[src/rtl/rv_issue_sequencer.sv]
// rv_issue_sequencer: fetch-to-execute issue FIFO with RV32I format classification and branch/jump stall.
// Ports: clk, rst (async active-high); fetch_valid_i/fetch_instr_i/fetch_pc_i/fetch_ready_o from fetch;
//   issue_valid_o/issue_ready_i/issue_instr_o/issue_pc_o/issue_type_o to execute;
//   resolve_valid_i/resolve_taken_i from execute; illegal_o/illegal_pc_o drop report; count_o occupancy.
// Optional feature: define ISSUE_SEQ_ILLEGAL_CHECK_EN to drop unknown-opcode heads instead of issuing them.
module rv_issue_sequencer #(
  parameter int FIFO_DEPTH = 4
) (
  input  logic                          clk,
  input  logic                          rst,
  input  logic                          fetch_valid_i,
  input  logic [31:0]                   fetch_instr_i,
  input  logic [31:0]                   fetch_pc_i,
  output logic                          fetch_ready_o,
  output logic                          issue_valid_o,
  input  logic                          issue_ready_i,
  output logic [31:0]                   issue_instr_o,
  output logic [31:0]                   issue_pc_o,
  output logic [2:0]                    issue_type_o,
  input  logic                          resolve_valid_i,
  input  logic                          resolve_taken_i,
  output logic                          illegal_o,
  output logic [31:0]                   illegal_pc_o,
  output logic [$clog2(FIFO_DEPTH):0]   count_o
);
  localparam int AW = $clog2(FIFO_DEPTH);
  localparam int CW = AW + 1;
  localparam logic [CW-1:0] DEPTH_C = CW'(FIFO_DEPTH);
  localparam logic [0:0] RUN = 1'b0;
  localparam logic [0:0] WAIT_RES = 1'b1;
  logic [31:0] instr_q [FIFO_DEPTH];
  logic [31:0] pc_q [FIFO_DEPTH];
  logic [AW-1:0] rd_ptr, wr_ptr;
  logic [CW-1:0] count;
  logic [0:0] state;
  logic empty, legal, is_bj, push, pop, flush;
  logic [6:0] op;
  logic [2:0] raw_type;
  assign empty = count == '0;
  assign issue_instr_o = empty ? 32'd0 : instr_q[rd_ptr];
  assign issue_pc_o = empty ? 32'd0 : pc_q[rd_ptr];
  assign op = issue_instr_o[6:0];
  assign raw_type = op == 7'b0110011 ? 3'd0 :
                    op == 7'b0010011 ? 3'd1 :
                    op == 7'b0100011 ? 3'd2 :
                    op == 7'b1100011 ? 3'd3 :
                    op == 7'b0010111 ? 3'd4 :
                    op == 7'b1101111 ? 3'd5 : 3'd7;
  assign issue_type_o = empty ? 3'd0 : raw_type;
  assign is_bj = issue_type_o == 3'd3 || issue_type_o == 3'd5;
`ifdef ISSUE_SEQ_ILLEGAL_CHECK_EN
  assign legal = raw_type != 3'd7;
  assign illegal_o = state == RUN && !empty && !legal;
  assign illegal_pc_o = illegal_o ? issue_pc_o : 32'd0;
`else
  assign legal = 1'b1;
  assign illegal_o = 1'b0;
  assign illegal_pc_o = 32'd0;
`endif
  assign issue_valid_o = state == RUN && !empty && legal;
  assign fetch_ready_o = !rst && count < DEPTH_C;
  assign count_o = count;
  assign push = fetch_valid_i && fetch_ready_o;
  assign pop = (issue_valid_o && issue_ready_i) || illegal_o;
  // a taken resolution squashes everything buffered, including a beat arriving on the same edge
  assign flush = state == WAIT_RES && resolve_valid_i && resolve_taken_i;
  always_ff @(posedge clk) begin
    if (push) begin
      instr_q[wr_ptr] <= fetch_instr_i;
      pc_q[wr_ptr] <= fetch_pc_i;
    end
  end
  always_ff @(posedge clk or posedge rst) begin
    if (rst) begin
      state <= RUN;
      rd_ptr <= '0;
      wr_ptr <= '0;
      count <= '0;
    end else if (flush) begin
      state <= RUN;
      rd_ptr <= '0;
      wr_ptr <= '0;
      count <= '0;
    end else begin
      if (push) wr_ptr <= wr_ptr + 1'b1;
      if (pop) rd_ptr <= rd_ptr + 1'b1;
      count <= count + CW'(push) - CW'(pop);
      if (state == RUN && issue_valid_o && issue_ready_i && is_bj) state <= WAIT_RES;
      else if (state == WAIT_RES && resolve_valid_i) state <= RUN;
    end
  end
endmodule

[config.mk]
export PLATFORM = asap7
export DESIGN_NAME = rv_issue_sequencer
export DESIGN_NICKNAME = d
export VERILOG_FILES = /design/src/rtl/rv_issue_sequencer.sv
export SDC_FILE = /design/constraint.sdc
export NUM_CORES = 1
export LEC_CHECK = 0
export BUFFER_PORTS_ARGS = -buffer_cell BUFx2_ASAP7_75t_R
export CORE_MARGIN = 1
export CORE_UTILIZATION = 35
export CORNER = BC
export CTS_CLUSTER_SIZE = 16
export DETAILED_ROUTE_END_ITERATION = 10
export PLACE_DENSITY = 0.51
export SYNTH_ARGS = -nofsm -noshare
export SYNTH_HDL_FRONTEND = slang
export SYNTH_SLANG_ARGS = --single-unit
export TNS_END_PERCENT = 100
[constraint.sdc]
# times in ps, capacitances in fF
create_clock -name clk -period 310 [get_ports clk]
set_clock_uncertainty 20 [all_clocks]
set_input_delay 46.5 -clock clk [delete_from_list [all_inputs] [get_ports clk]]
set_output_delay 46.5 -clock clk [all_outputs]
set_load 2 [all_outputs]
==> results of run 1 <==
sequential cells by signal, summed over array words and instances (netlist names):
signal	count
count_o	3
pc_q	128
rd_ptr	2
state	1
wr_ptr	2
instr_q	128
worst min path at each step:
| stage | to | cells after the start | from | slack [ps] |
|---|---|---|---|---|
| 6_report | pc_q[2][9] | 4 | fetch_pc_i[9] | 0.3 |
| 5_1_grt | pc_q[2][9] | 4 | fetch_pc_i[9] | 0.4 |
| 4_1_cts | pc_q[2][13] | 4 | fetch_pc_i[13] | 0.2 |
| 3_5_place_dp | instr_q[3][31] | 2 | instr_q[3][31] | 29 |
| 3_3_place_gp | instr_q[1][11] | 2 | instr_q[1][11] | 29 |
| 2_1_floorplan | count_o[0] | 1 | rst | 24 |
power groups by stage:
stage                     sequential, mW  combinational, mW  clock (mW)
after global routing                3.18               5.54        1.11
after CTS                           3.11               4.57        1.08
after floorplan                     3.10               3.34           0
final                               3.14               5.30        1.06
after detailed placement            3.14               4.03           0
after global placement              3.14               4.02           0
logic make-up (layout without fill, tap and decap cells):
kind of cell	count (synthesis)	in the layout	share of synthesized area [%]
fa+ha+maj	2	2	0.186
other cells	2	41	0.0486
xor+xnor	5	5	0.445
flops	264	264	43.1
simple gates	420	420	20.6
buf+inv	273	677	9.68
compound gates	465	465	25.9
routing by layer:
| metal | wire, um | vias up |
|---|---|---|
| M7 | 0 | - |
| M6 | 0 | 0 |
| M5 | 137 | 0 |
| M4 | 211 | 135 |
| M3 | 2080 | 469 |
| M2 | 1870 | 7240 |
| M1 | - | 5487 |
Yosys cell counts (6+ instances only):
master	count
NOR2x1	259
AO21x1	257
DFFHQNx1	256
INVx1	133
OA211x2	128
NAND2x1	126
BUFx2	99
OA21x2	64
BUFx4f	25
AND2x2	15
BUFx3	12
DFFASRHQNx1	8
AND3x1	7
AOI211x1	6
final cells by class:
class                           count  share of cell area, %
Tie cell                           41                  0.764
Timing Repair Buffer              517                   21.0
Clock buffer                       23                   2.75
Timing Repair inverter              1                 0.0186
Inverter                          135                   2.57
Sequential cell                   264                   33.1
Tap cell                          166                   2.06
Clock inverter                      1                  0.137
Multi-Input combinational cell    892                   37.6
through the flow:
| step | utilization, % | hold slack (ps) | setup slack, ps | total power, mW |
|---|---|---|---|---|
| floorplan | - | 23.8 | 60.7 | 6.44 |
| finish | 46.3 | 0.267 | -36.8 | 9.50 |
| global placement | 37.7 | 29.1 | 35.2 | 7.16 |
| global route | 46.3 | 0.391 | -45.1 | 9.83 |
| CTS | 43.7 | 0.239 | -29.3 | 8.76 |
| detailed placement | 37.7 | 28.9 | 33.3 | 7.17 |
repair_timing:
action,in CTS,in global routing
hold endpoints to repair,266,0
pin swaps,45,46
setup endpoints to repair,62,64
cloned,6,28
setup buffers,17,27
resized for setup,73,166
hold buffers,256,0
tightest hold or removal path, delay by kind of cell:
family | cells | cell delay [ps]
compound gates | 1 | 15
buf+inv | 3 | 38
==> reports/metrics.cfg, run 1 <==
[outcome]
violations = setup timing
status = complete, but fails checks

[worst_setup_path]
required_ps = 244
critPathCaptureType = output pin
reg2reg_depth = 13
path_depth = 9
r2r_start = rd_ptr[0]
crit_buf_inv = 4
critPathTopFamily = simple AND/OR/NAND/NOR gates
r2r-end = state
cp_slowest_cell = DFFASRHQNx1
slowest_delay_ps = 43
cp-startpoint = rd_ptr[0]
path_cells = BUFx6f, BUFx6f, BUFx12f, NAND2x1, OA211x2, OR2x6, OR5x1, OA211x2, BUFx3
crit_fanout = 5
reg2reg_slack_ps = 36
crit_end = issue_type_o[2]
crit_type = flip-flop to output pin
cp.arrival_ps = 280
worst_setup_path_start_kind = flip-flop

[cells_and_area]
drive_above_1_share_pct = 43.5
final_cell_area_sq_um = 235
nets = 1943
final_common_cell = BUFx2
multi_input_area_sq_um = 88.1
layout_common_cells = BUFx2 (353), NOR2x1 (257), AO21x1 (257)
regArea_sq_um = 77.7
final_cell_count_no_fill = 2040
n_antenna_cell = 0
fillers = 2591
syn_to_final_growth_pct = 30.2

[pwr]
p_switching_mw = 3.18
p_seq_share_pct = 33.1
p_leak_nw = 146
combPwrFrac_pct = 55.8
clockPowerShare_pct = 11.1
vdd_ir_drop_max_uv = 12600
p_per_area_nw_per_um2 = 40500
p_int_mw = 6.32
sw_frac_of_total_pct = 33.5

[global_route]
grt_util_m4_pct = 1.56
grt-ovfl-total = 0
grt.m2_usage_pct = 17.9
use_m3_pct = 16.3
grt_max_degree = 84
track_usage_pct = 7.75
grt_pass1_vias = 12300
grt_pass1_wl_mm = 6.19
grt.busiest_layer = M2

[sta]
finalSetupViolations = 64
final_max_slew_viol_count = 0
max_slew.worst_pin.slew_ps = 120
finalHoldViolCount = 0
period_share_pct = 112
max_freq_mhz = 2880
setup_ws_ps = -36.8
setup_tns_ps = -1140
grt_setup_unrepaired = yes
slew_headroom_pct = 62.5
period_minus_slack_ps = 347

[clock_tree]
cts_buffer_depth = 3
cts_made_buffers = 20
clk_latency_ps = 68
path_clk_slew_ps = 13
cts_sinks = 264
cts_tree = done
root_buffer = BUFx8
htreeDepth = 1

[detailed_routing]
routed_wl_mm = 4.31
num_vias = 13300
firstDrtPassIters = 4
avgRoutedWirePerCell_um = 2.11
postRouteAntennaNets = 0
vias_per_cell = 6.53
route.detailed.drc = 0
drt_iter0_drc = 279

[floorplan]
die_w_um = 24.7
pin_count = 175
die-area_sq_um = 609
rows = 83
core_area_sq_um = 507
start_util_pct = 35.5
die_h_um = 24.7

[placed_design]
dpl_cell_area_sq_um = 191
place_inst = 1682
io_buffer_count = 141
dp_hpwl_mm = 2.44
routabilityCongestion = 0.526

[synthesis]
synth_cell_type_count = 37
synth.avg_cell_area_sq_um = 0.126
syn-cell-area_sq_um = 180
ys_ff_latch = 264
syn_inst = 1431
synth_top_area_share_pct = 41.4
yosys_warnings = 1
yosysTopAreaCell = DFFHQNx1
async_flop_share_pct = 3.03
ys.flop_type = DFFHQNx1
netlist_top_cells_area = DFFHQNx1 (41%), NOR2x1 (13%), AO21x1 (12%)
ys_seq_area_share_pct = 43.1

[job]
drv_cap = 0

[hold_path]
hold_class = input port to flip-flop

Power figures use the tool's default switching activity.
==> inputs of run 2 (changes only) <==
--- a/config.mk
+++ b/config.mk
@@ -6,12 +6,13 @@
 export NUM_CORES = 1
 export LEC_CHECK = 0
 export BUFFER_PORTS_ARGS = -buffer_cell BUFx2_ASAP7_75t_R
-export CORE_MARGIN = 1
 export CORE_UTILIZATION = 35
 export CORNER = BC
 export CTS_CLUSTER_SIZE = 16
 export DETAILED_ROUTE_END_ITERATION = 10
 export PLACE_DENSITY = 0.51
+export RECOVER_POWER = 25
+export SKIP_CTS_REPAIR_TIMING = 1
 export SYNTH_ARGS = -nofsm -noshare
 export SYNTH_HDL_FRONTEND = slang
 export SYNTH_SLANG_ARGS = --single-unit
==> reports/metrics.cfg, run 2 (synthesized netlist as in run 1, its figures left out) <==
[worst_setup_path]
critPathCaptureType = output pin
slowest_delay_ps = 53  ; +10 ps
r2r_start = count_o[2]
crit_buf_inv = 4  ; unchanged
critPathTopFamily = buffers and inverters
required_ps = 244  ; about the same
r2r-end = pc_q[0][11]
crit_type = flip-flop to output pin
reg2reg_slack_ps = -34  ; -71 ps
path_depth = 6  ; -3
cp_slowest_cell = DFFASRHQNx1
path_cells = BUFx10, BUFx6f, BUFx16f, OA211x2, OA21x2, BUFx2
cp.arrival_ps = 286  ; +6 ps
crit_fanout = 34  ; +29
reg2reg_depth = 7  ; -6
worst_setup_path_start_kind = flip-flop

[global_route]
track_usage_pct = 7.26  ; -0.49 points
grt-ovfl-total = 0  ; unchanged
grt_max_degree = 84  ; unchanged
grt_pass1_wl_mm = 5.73  ; -7.5%
grt_pass1_vias = 10800  ; -12%

[floorplan]
core_area_sq_um = 507  ; unchanged
start_util_pct = 35.5  ; unchanged
pin_count = 175  ; unchanged
die_h_um = 24.7  ; unchanged
die_w_um = 24.7  ; unchanged
rows = 83  ; unchanged
die-area_sq_um = 609  ; unchanged

[sta]
final_max_slew_viol_count = 0  ; unchanged
period_minus_slack_ps = 353  ; +5.75 ps
finalSetupViolations = 114  ; +78%
setup_ws_ps = -42.5  ; -5.75 ps
max_slew.worst_pin.slew_ps = 259  ; +139 ps
slew_headroom_pct = 19.1  ; -43 points
finalHoldViolCount = 0  ; unchanged
grt_setup_unrepaired = yes
max_freq_mhz = 2840  ; -1.6%
period_share_pct = 114  ; +1.9 points

[cells_and_area]
final_common_cell = BUFx2
n_antenna_cell = 0  ; unchanged
drive_above_1_share_pct = 41.9  ; -1.6 points
nets = 1908  ; -1.8%
final_cell_count_no_fill = 2005  ; -1.7%
syn_to_final_growth_pct = 25.9
final_cell_area_sq_um = 227  ; -3.3%
layout_common_cells = BUFx2 (361), NOR2x1 (258), AO21x1 (257)

[clock_tree]
clk_latency_ps = 68  ; about the same
cts_made_buffers = 20  ; unchanged
htreeDepth = 1  ; unchanged
cts_sinks = 264  ; unchanged
cts_tree = done
cts_buffer_depth = 3  ; unchanged
root_buffer = BUFx8
path_clk_slew_ps = 12  ; about the same

[hold_path]
hold_class = input port to flip-flop
min_from = fetch_pc_i[9]
min_to = pc_q[2][9]
holdPathStages = 4  ; unchanged

[detailed_routing]
avgRoutedWirePerCell_um = 2.04  ; -3.4%
drt_iter0_drc = 217  ; -22%
wl_m4_um = 207  ; -1.9%
routed_wl_mm = 4.09  ; -5.0%
vias_per_cell = 6.52  ; -0.28%
wl_m3_mm = 1.98  ; -5.1%
num_vias = 13100  ; -2.0%
m2_length_mm = 1.77  ; -5.8%
route.detailed.drc = 0  ; unchanged
postRouteAntennaNets = 0  ; unchanged
firstDrtPassIters = 4  ; unchanged

[placed_design]
dp_hpwl_mm = 2.44  ; unchanged
routabilityCongestion = 0.526  ; unchanged
place_inst = 1682  ; unchanged
io_buffer_count = 141  ; unchanged
dpl_cell_area_sq_um = 191  ; unchanged

[outcome]
status = complete, but fails checks
violations = setup timing

[pwr]
p_per_area_nw_per_um2 = 40000  ; -1.2%
p_leak_nw = 138  ; -5.2%
finalPower_mw = 9.07  ; -4.5%
vdd_ir_drop_max_uv = 11400  ; -10%

[job]
drv_cap = 0  ; unchanged

run 2: layout make-up:
type | instances | area [sq um]
clock buffers | 23 | 6.44
clock inverters | 1 | 0.321
fillers | 2591 | 280
inverters | 135 | 5.99
multi-input cells | 893 | 87.5
flip-flops and latches | 264 | 77.7
well taps | 166 | 4.84
tie cells | 41 | 1.79
repair buffers | 481 | 42.1
repair inverters | 1 | 0.0875
run 2: worst max-delay path by stage:
stage | startpoint | to
after global placement | rd_ptr[0] | issue_pc_o[7]
after CTS | rd_ptr[0] | issue_pc_o[7]
after global routing | rd_ptr[0] | issue_type_o[2]
after floorplan | rd_ptr[0] | issue_type_o[2]
after detailed placement | rd_ptr[0] | issue_pc_o[7]
final | rd_ptr[0] | issue_pc_o[6]
run 2: per-layer routing:
layer / vias up / GRT usage [%] / part of all wire, %
M7: - / 0 / 0
M6: 0 / 0 / 0
M5: 0 / 1.94 / 3.4
M4: 141 / 1.79 / 5.1
M3: 435 / 14.6 / 48
M2: 7070 / 17.0 / 43
M1: 5419 / - / -
run 2: worst min-delay path, cell delays in order:
cell and delay (ps):
BUFx2 11, BUFx2 12, BUFx2 15, AO21x1 15
run 2: power by group:
part           switching [mW]  total (mW)  internal (mW)
sequential              0.579        3.13           2.55
clock                   0.473        1.06          0.584
combinational            2.01        4.88           2.87
total                    3.06        9.07           6.01
run 2: metrics by stage:
stage	worst slack [ps]	hold slack [ps]	setup TNS, ps	utilization, %
2_1_floorplan	60.7	23.8	0	-
3_3_place_gp	35.2	29.1	0	37.7
3_5_place_dp	33.3	28.9	0	37.7
4_1_cts	-41.0	-42.7	-1751	39.0
5_1_grt	-49.5	-0.726	-3088	44.7
6_report	-42.5	1.40	-1650	44.7
==> inputs of run 3 (changes only) <==
--- a/config.mk
+++ b/config.mk
@@ -6,11 +6,11 @@
 export NUM_CORES = 1
 export LEC_CHECK = 0
 export BUFFER_PORTS_ARGS = -buffer_cell BUFx2_ASAP7_75t_R
-export CORE_UTILIZATION = 35
+export CORE_UTILIZATION = 56
 export CORNER = BC
 export CTS_CLUSTER_SIZE = 16
 export DETAILED_ROUTE_END_ITERATION = 10
-export PLACE_DENSITY = 0.51
+export PLACE_DENSITY = 0.75
 export RECOVER_POWER = 25
 export SKIP_CTS_REPAIR_TIMING = 1
 export SYNTH_ARGS = -nofsm -noshare
==> constraint.sdc (replaced) <==
# times in ps, capacitances in fF
create_clock -name clk -period 350 [get_ports clk]
set_clock_uncertainty 20 [all_clocks]
set_input_delay 52.5 -clock clk [delete_from_list [all_inputs] [get_ports clk]]
set_output_delay 52.5 -clock clk [all_outputs]
set_load 2 [all_outputs]
==> reports/metrics.cfg, run 3 (synthesized netlist as in run 1, its figures left out) <==
[detailed_routing]
firstDrtPassIters = 4  ; unchanged
drt_iter0_drc = 273  ; +26%
avgRoutedWirePerCell_um = 1.82  ; -11%
num_vias = 13200  ; +0.66%
routed_wl_mm = 3.59  ; -12%
vias_per_cell = 6.65  ; +2.0%
route.detailed.drc = 0  ; unchanged
postRouteAntennaNets = 0  ; unchanged

[clock_tree]
htreeDepth = 1  ; unchanged
cts_sinks = 264  ; unchanged
cts_buffer_depth = 3  ; unchanged
clk_latency_ps = 77  ; +9 ps
root_buffer = BUFx4
cts_made_buffers = 31  ; +55%
path_clk_slew_ps = 13  ; about the same
cts_tree = done

[cells_and_area]
drive_above_1_share_pct = 40.6  ; -1.3 points
nets = 1895  ; -0.68%
final_cell_area_sq_um = 220  ; -2.8%
n_antenna_cell = 0  ; unchanged
syn_to_final_growth_pct = 22.4
layout_common_cells = BUFx2 (396), NOR2x1 (258), AO21x1 (257)
final_common_cell = BUFx2
fin_util_pct = 69.2  ; +24 points

[global_route]
grt.m2_usage_pct = 23.2  ; +6.2 points
grt_util_m4_pct = 2.38  ; +0.59 points
grt.busiest_layer = M2
grt-ovfl-total = 0  ; unchanged
grt_max_degree = 85  ; +1.2%
grt_pass1_vias = 10900  ; +1.4%
grt_pass1_wl_mm = 5.13  ; -11%
use_m3_pct = 19.1  ; +4.5 points
track_usage_pct = 9.67  ; +2.4 points

[hold_path]
hold_class = input port to flip-flop

[sta]
max_freq_mhz = 2670
setup_tns_ps = -193  ; +1457 ps
final_max_slew_viol_count = 0  ; unchanged
period_share_pct = 107
setup_ws_ps = -24.6  ; +17.9 ps
grt_setup_unrepaired = yes
slew_headroom_pct = 54.3  ; +35 points
finalSetupViolations = 17  ; -85%
period_minus_slack_ps = 375
finalHoldViolCount = 0  ; unchanged
hold-worst-slack_ps = 6.62  ; +5.22 ps
max_slew.worst_pin.slew_ps = 146  ; -113 ps

[placed_design]
io_buffer_count = 141  ; unchanged
routabilityCongestion = 0.544  ; +3.5%
dpl_cell_area_sq_um = 188  ; -1.5%
dpl_worst_slack_ps = 58.7  ; +25.4 ps
dp_hpwl_mm = 2.05  ; -16%

[pwr]
p_leak_nw = 131  ; -5.5%
sw_frac_of_total_pct = 33.4  ; -0.34 points
p_seq_share_pct = 35.7  ; +1.2 points
clockPowerShare_pct = 13.1  ; +1.4 points
combPwrFrac_pct = 51.2  ; -2.6 points
p_switching_mw = 2.58  ; -16%
p_per_area_nw_per_um2 = 35000  ; -12%
vdd_ir_drop_max_uv = 7790  ; -31%
p_int_mw = 5.14  ; -14%

[worst_setup_path]
cp.arrival_ps = 302  ; +16 ps
critPathTopFamily = buffers and inverters
crit_type = flip-flop to output pin
slowest_delay_ps = 47  ; -6 ps
worst_setup_path_start_kind = flip-flop
crit_fanout = 84  ; +150%
crit_buf_inv = 3  ; -1
required_ps = 278  ; +34 ps
cp_slowest_cell = DFFASRHQNx1
critPathCaptureType = output pin
path_cells = BUFx6f, BUFx16f, NAND2x1, OA211x2, OA21x2, BUFx2

[floorplan]
start_util_pct = 56.5  ; +21 points
die-area_sq_um = 397  ; -35%
rows = 66  ; -20%
pin_count = 175  ; unchanged
core_area_sq_um = 319  ; -37%
die_w_um = 19.9  ; -19%
die_h_um = 19.9  ; -19%

[job]
drv_cap = 0  ; unchanged

[outcome]
status = complete, but fails checks
violations = setup timing

==> run 3: changes by cell type in the layout (fill, tap and decap cells not counted), sizes merged <==
cell,change
BUF,+5
INV,+4
CKINVDC,-1
NAND3,-1
==> run 3: final cells by class <==
| type | instances | area [sq um] |
|---|---|---|
| fill | 1577 | 98.1 |
| multi-input combinational | 892 | 85.7 |
| sequential | 264 | 77.7 |
| timing repair buffer | 459 | 36.9 |
| clock buffer | 50 | 8.06 |
| inverter | 135 | 5.96 |
| tap | 132 | 3.85 |
| tie | 41 | 1.79 |
| clock inverter | 5 | 0.394 |
==> run 3: path summary, 6_finish.rpt <==
check	from	endpoint	slack [ps]	cells after the start
max	rd_ptr[0]	issue_pc_o[3]	-25	6
min	fetch_valid_i	wr_ptr[1]	7	5
max reg2reg	count_o[2]	pc_q[2][5]	47	6
min reg2reg	instr_q[2][2]	instr_q[2][2]	29	2
max in group asynchronous	rst	count_o[0]	281	6
min in group asynchronous	rst	count_o[1]	11	6
==> run 3: power groups by stage <==
| stage | logic, mW | clock network (mW) | registers, mW |
|---|---|---|---|
| finish | 3.95 | 1.01 | 2.75 |
| detailed placement | 3.48 | 0 | 2.78 |
| CTS | 3.50 | 1.02 | 2.75 |
| global placement | 3.46 | 0 | 2.78 |
| floorplan | 2.96 | 0 | 2.74 |
| global route | 4.12 | 1.06 | 2.79 |
==> run 3: per-layer routing <==
layer  routed length (um)  up-vias
M1                      -     5411
M2                   1370     6846
M3                   1730      745
M4                    353      149
M5                    135        0
M6                      0        0
M7                      0        -
==> run 3: through the flow <==
step,std cells,total power [mW]
floorplan,1470,5.70
global placement,1633,6.24
detailed placement,1633,6.27
CTS,1688,7.27
global route,1978,7.97
finish,1978,7.72
==> run 3: worst min-delay path, cell delays in order <==
cell     delay (ps)
BUFx2            10
BUFx2            13
NAND2x1           7
OA21x2           16
OA21x2           16
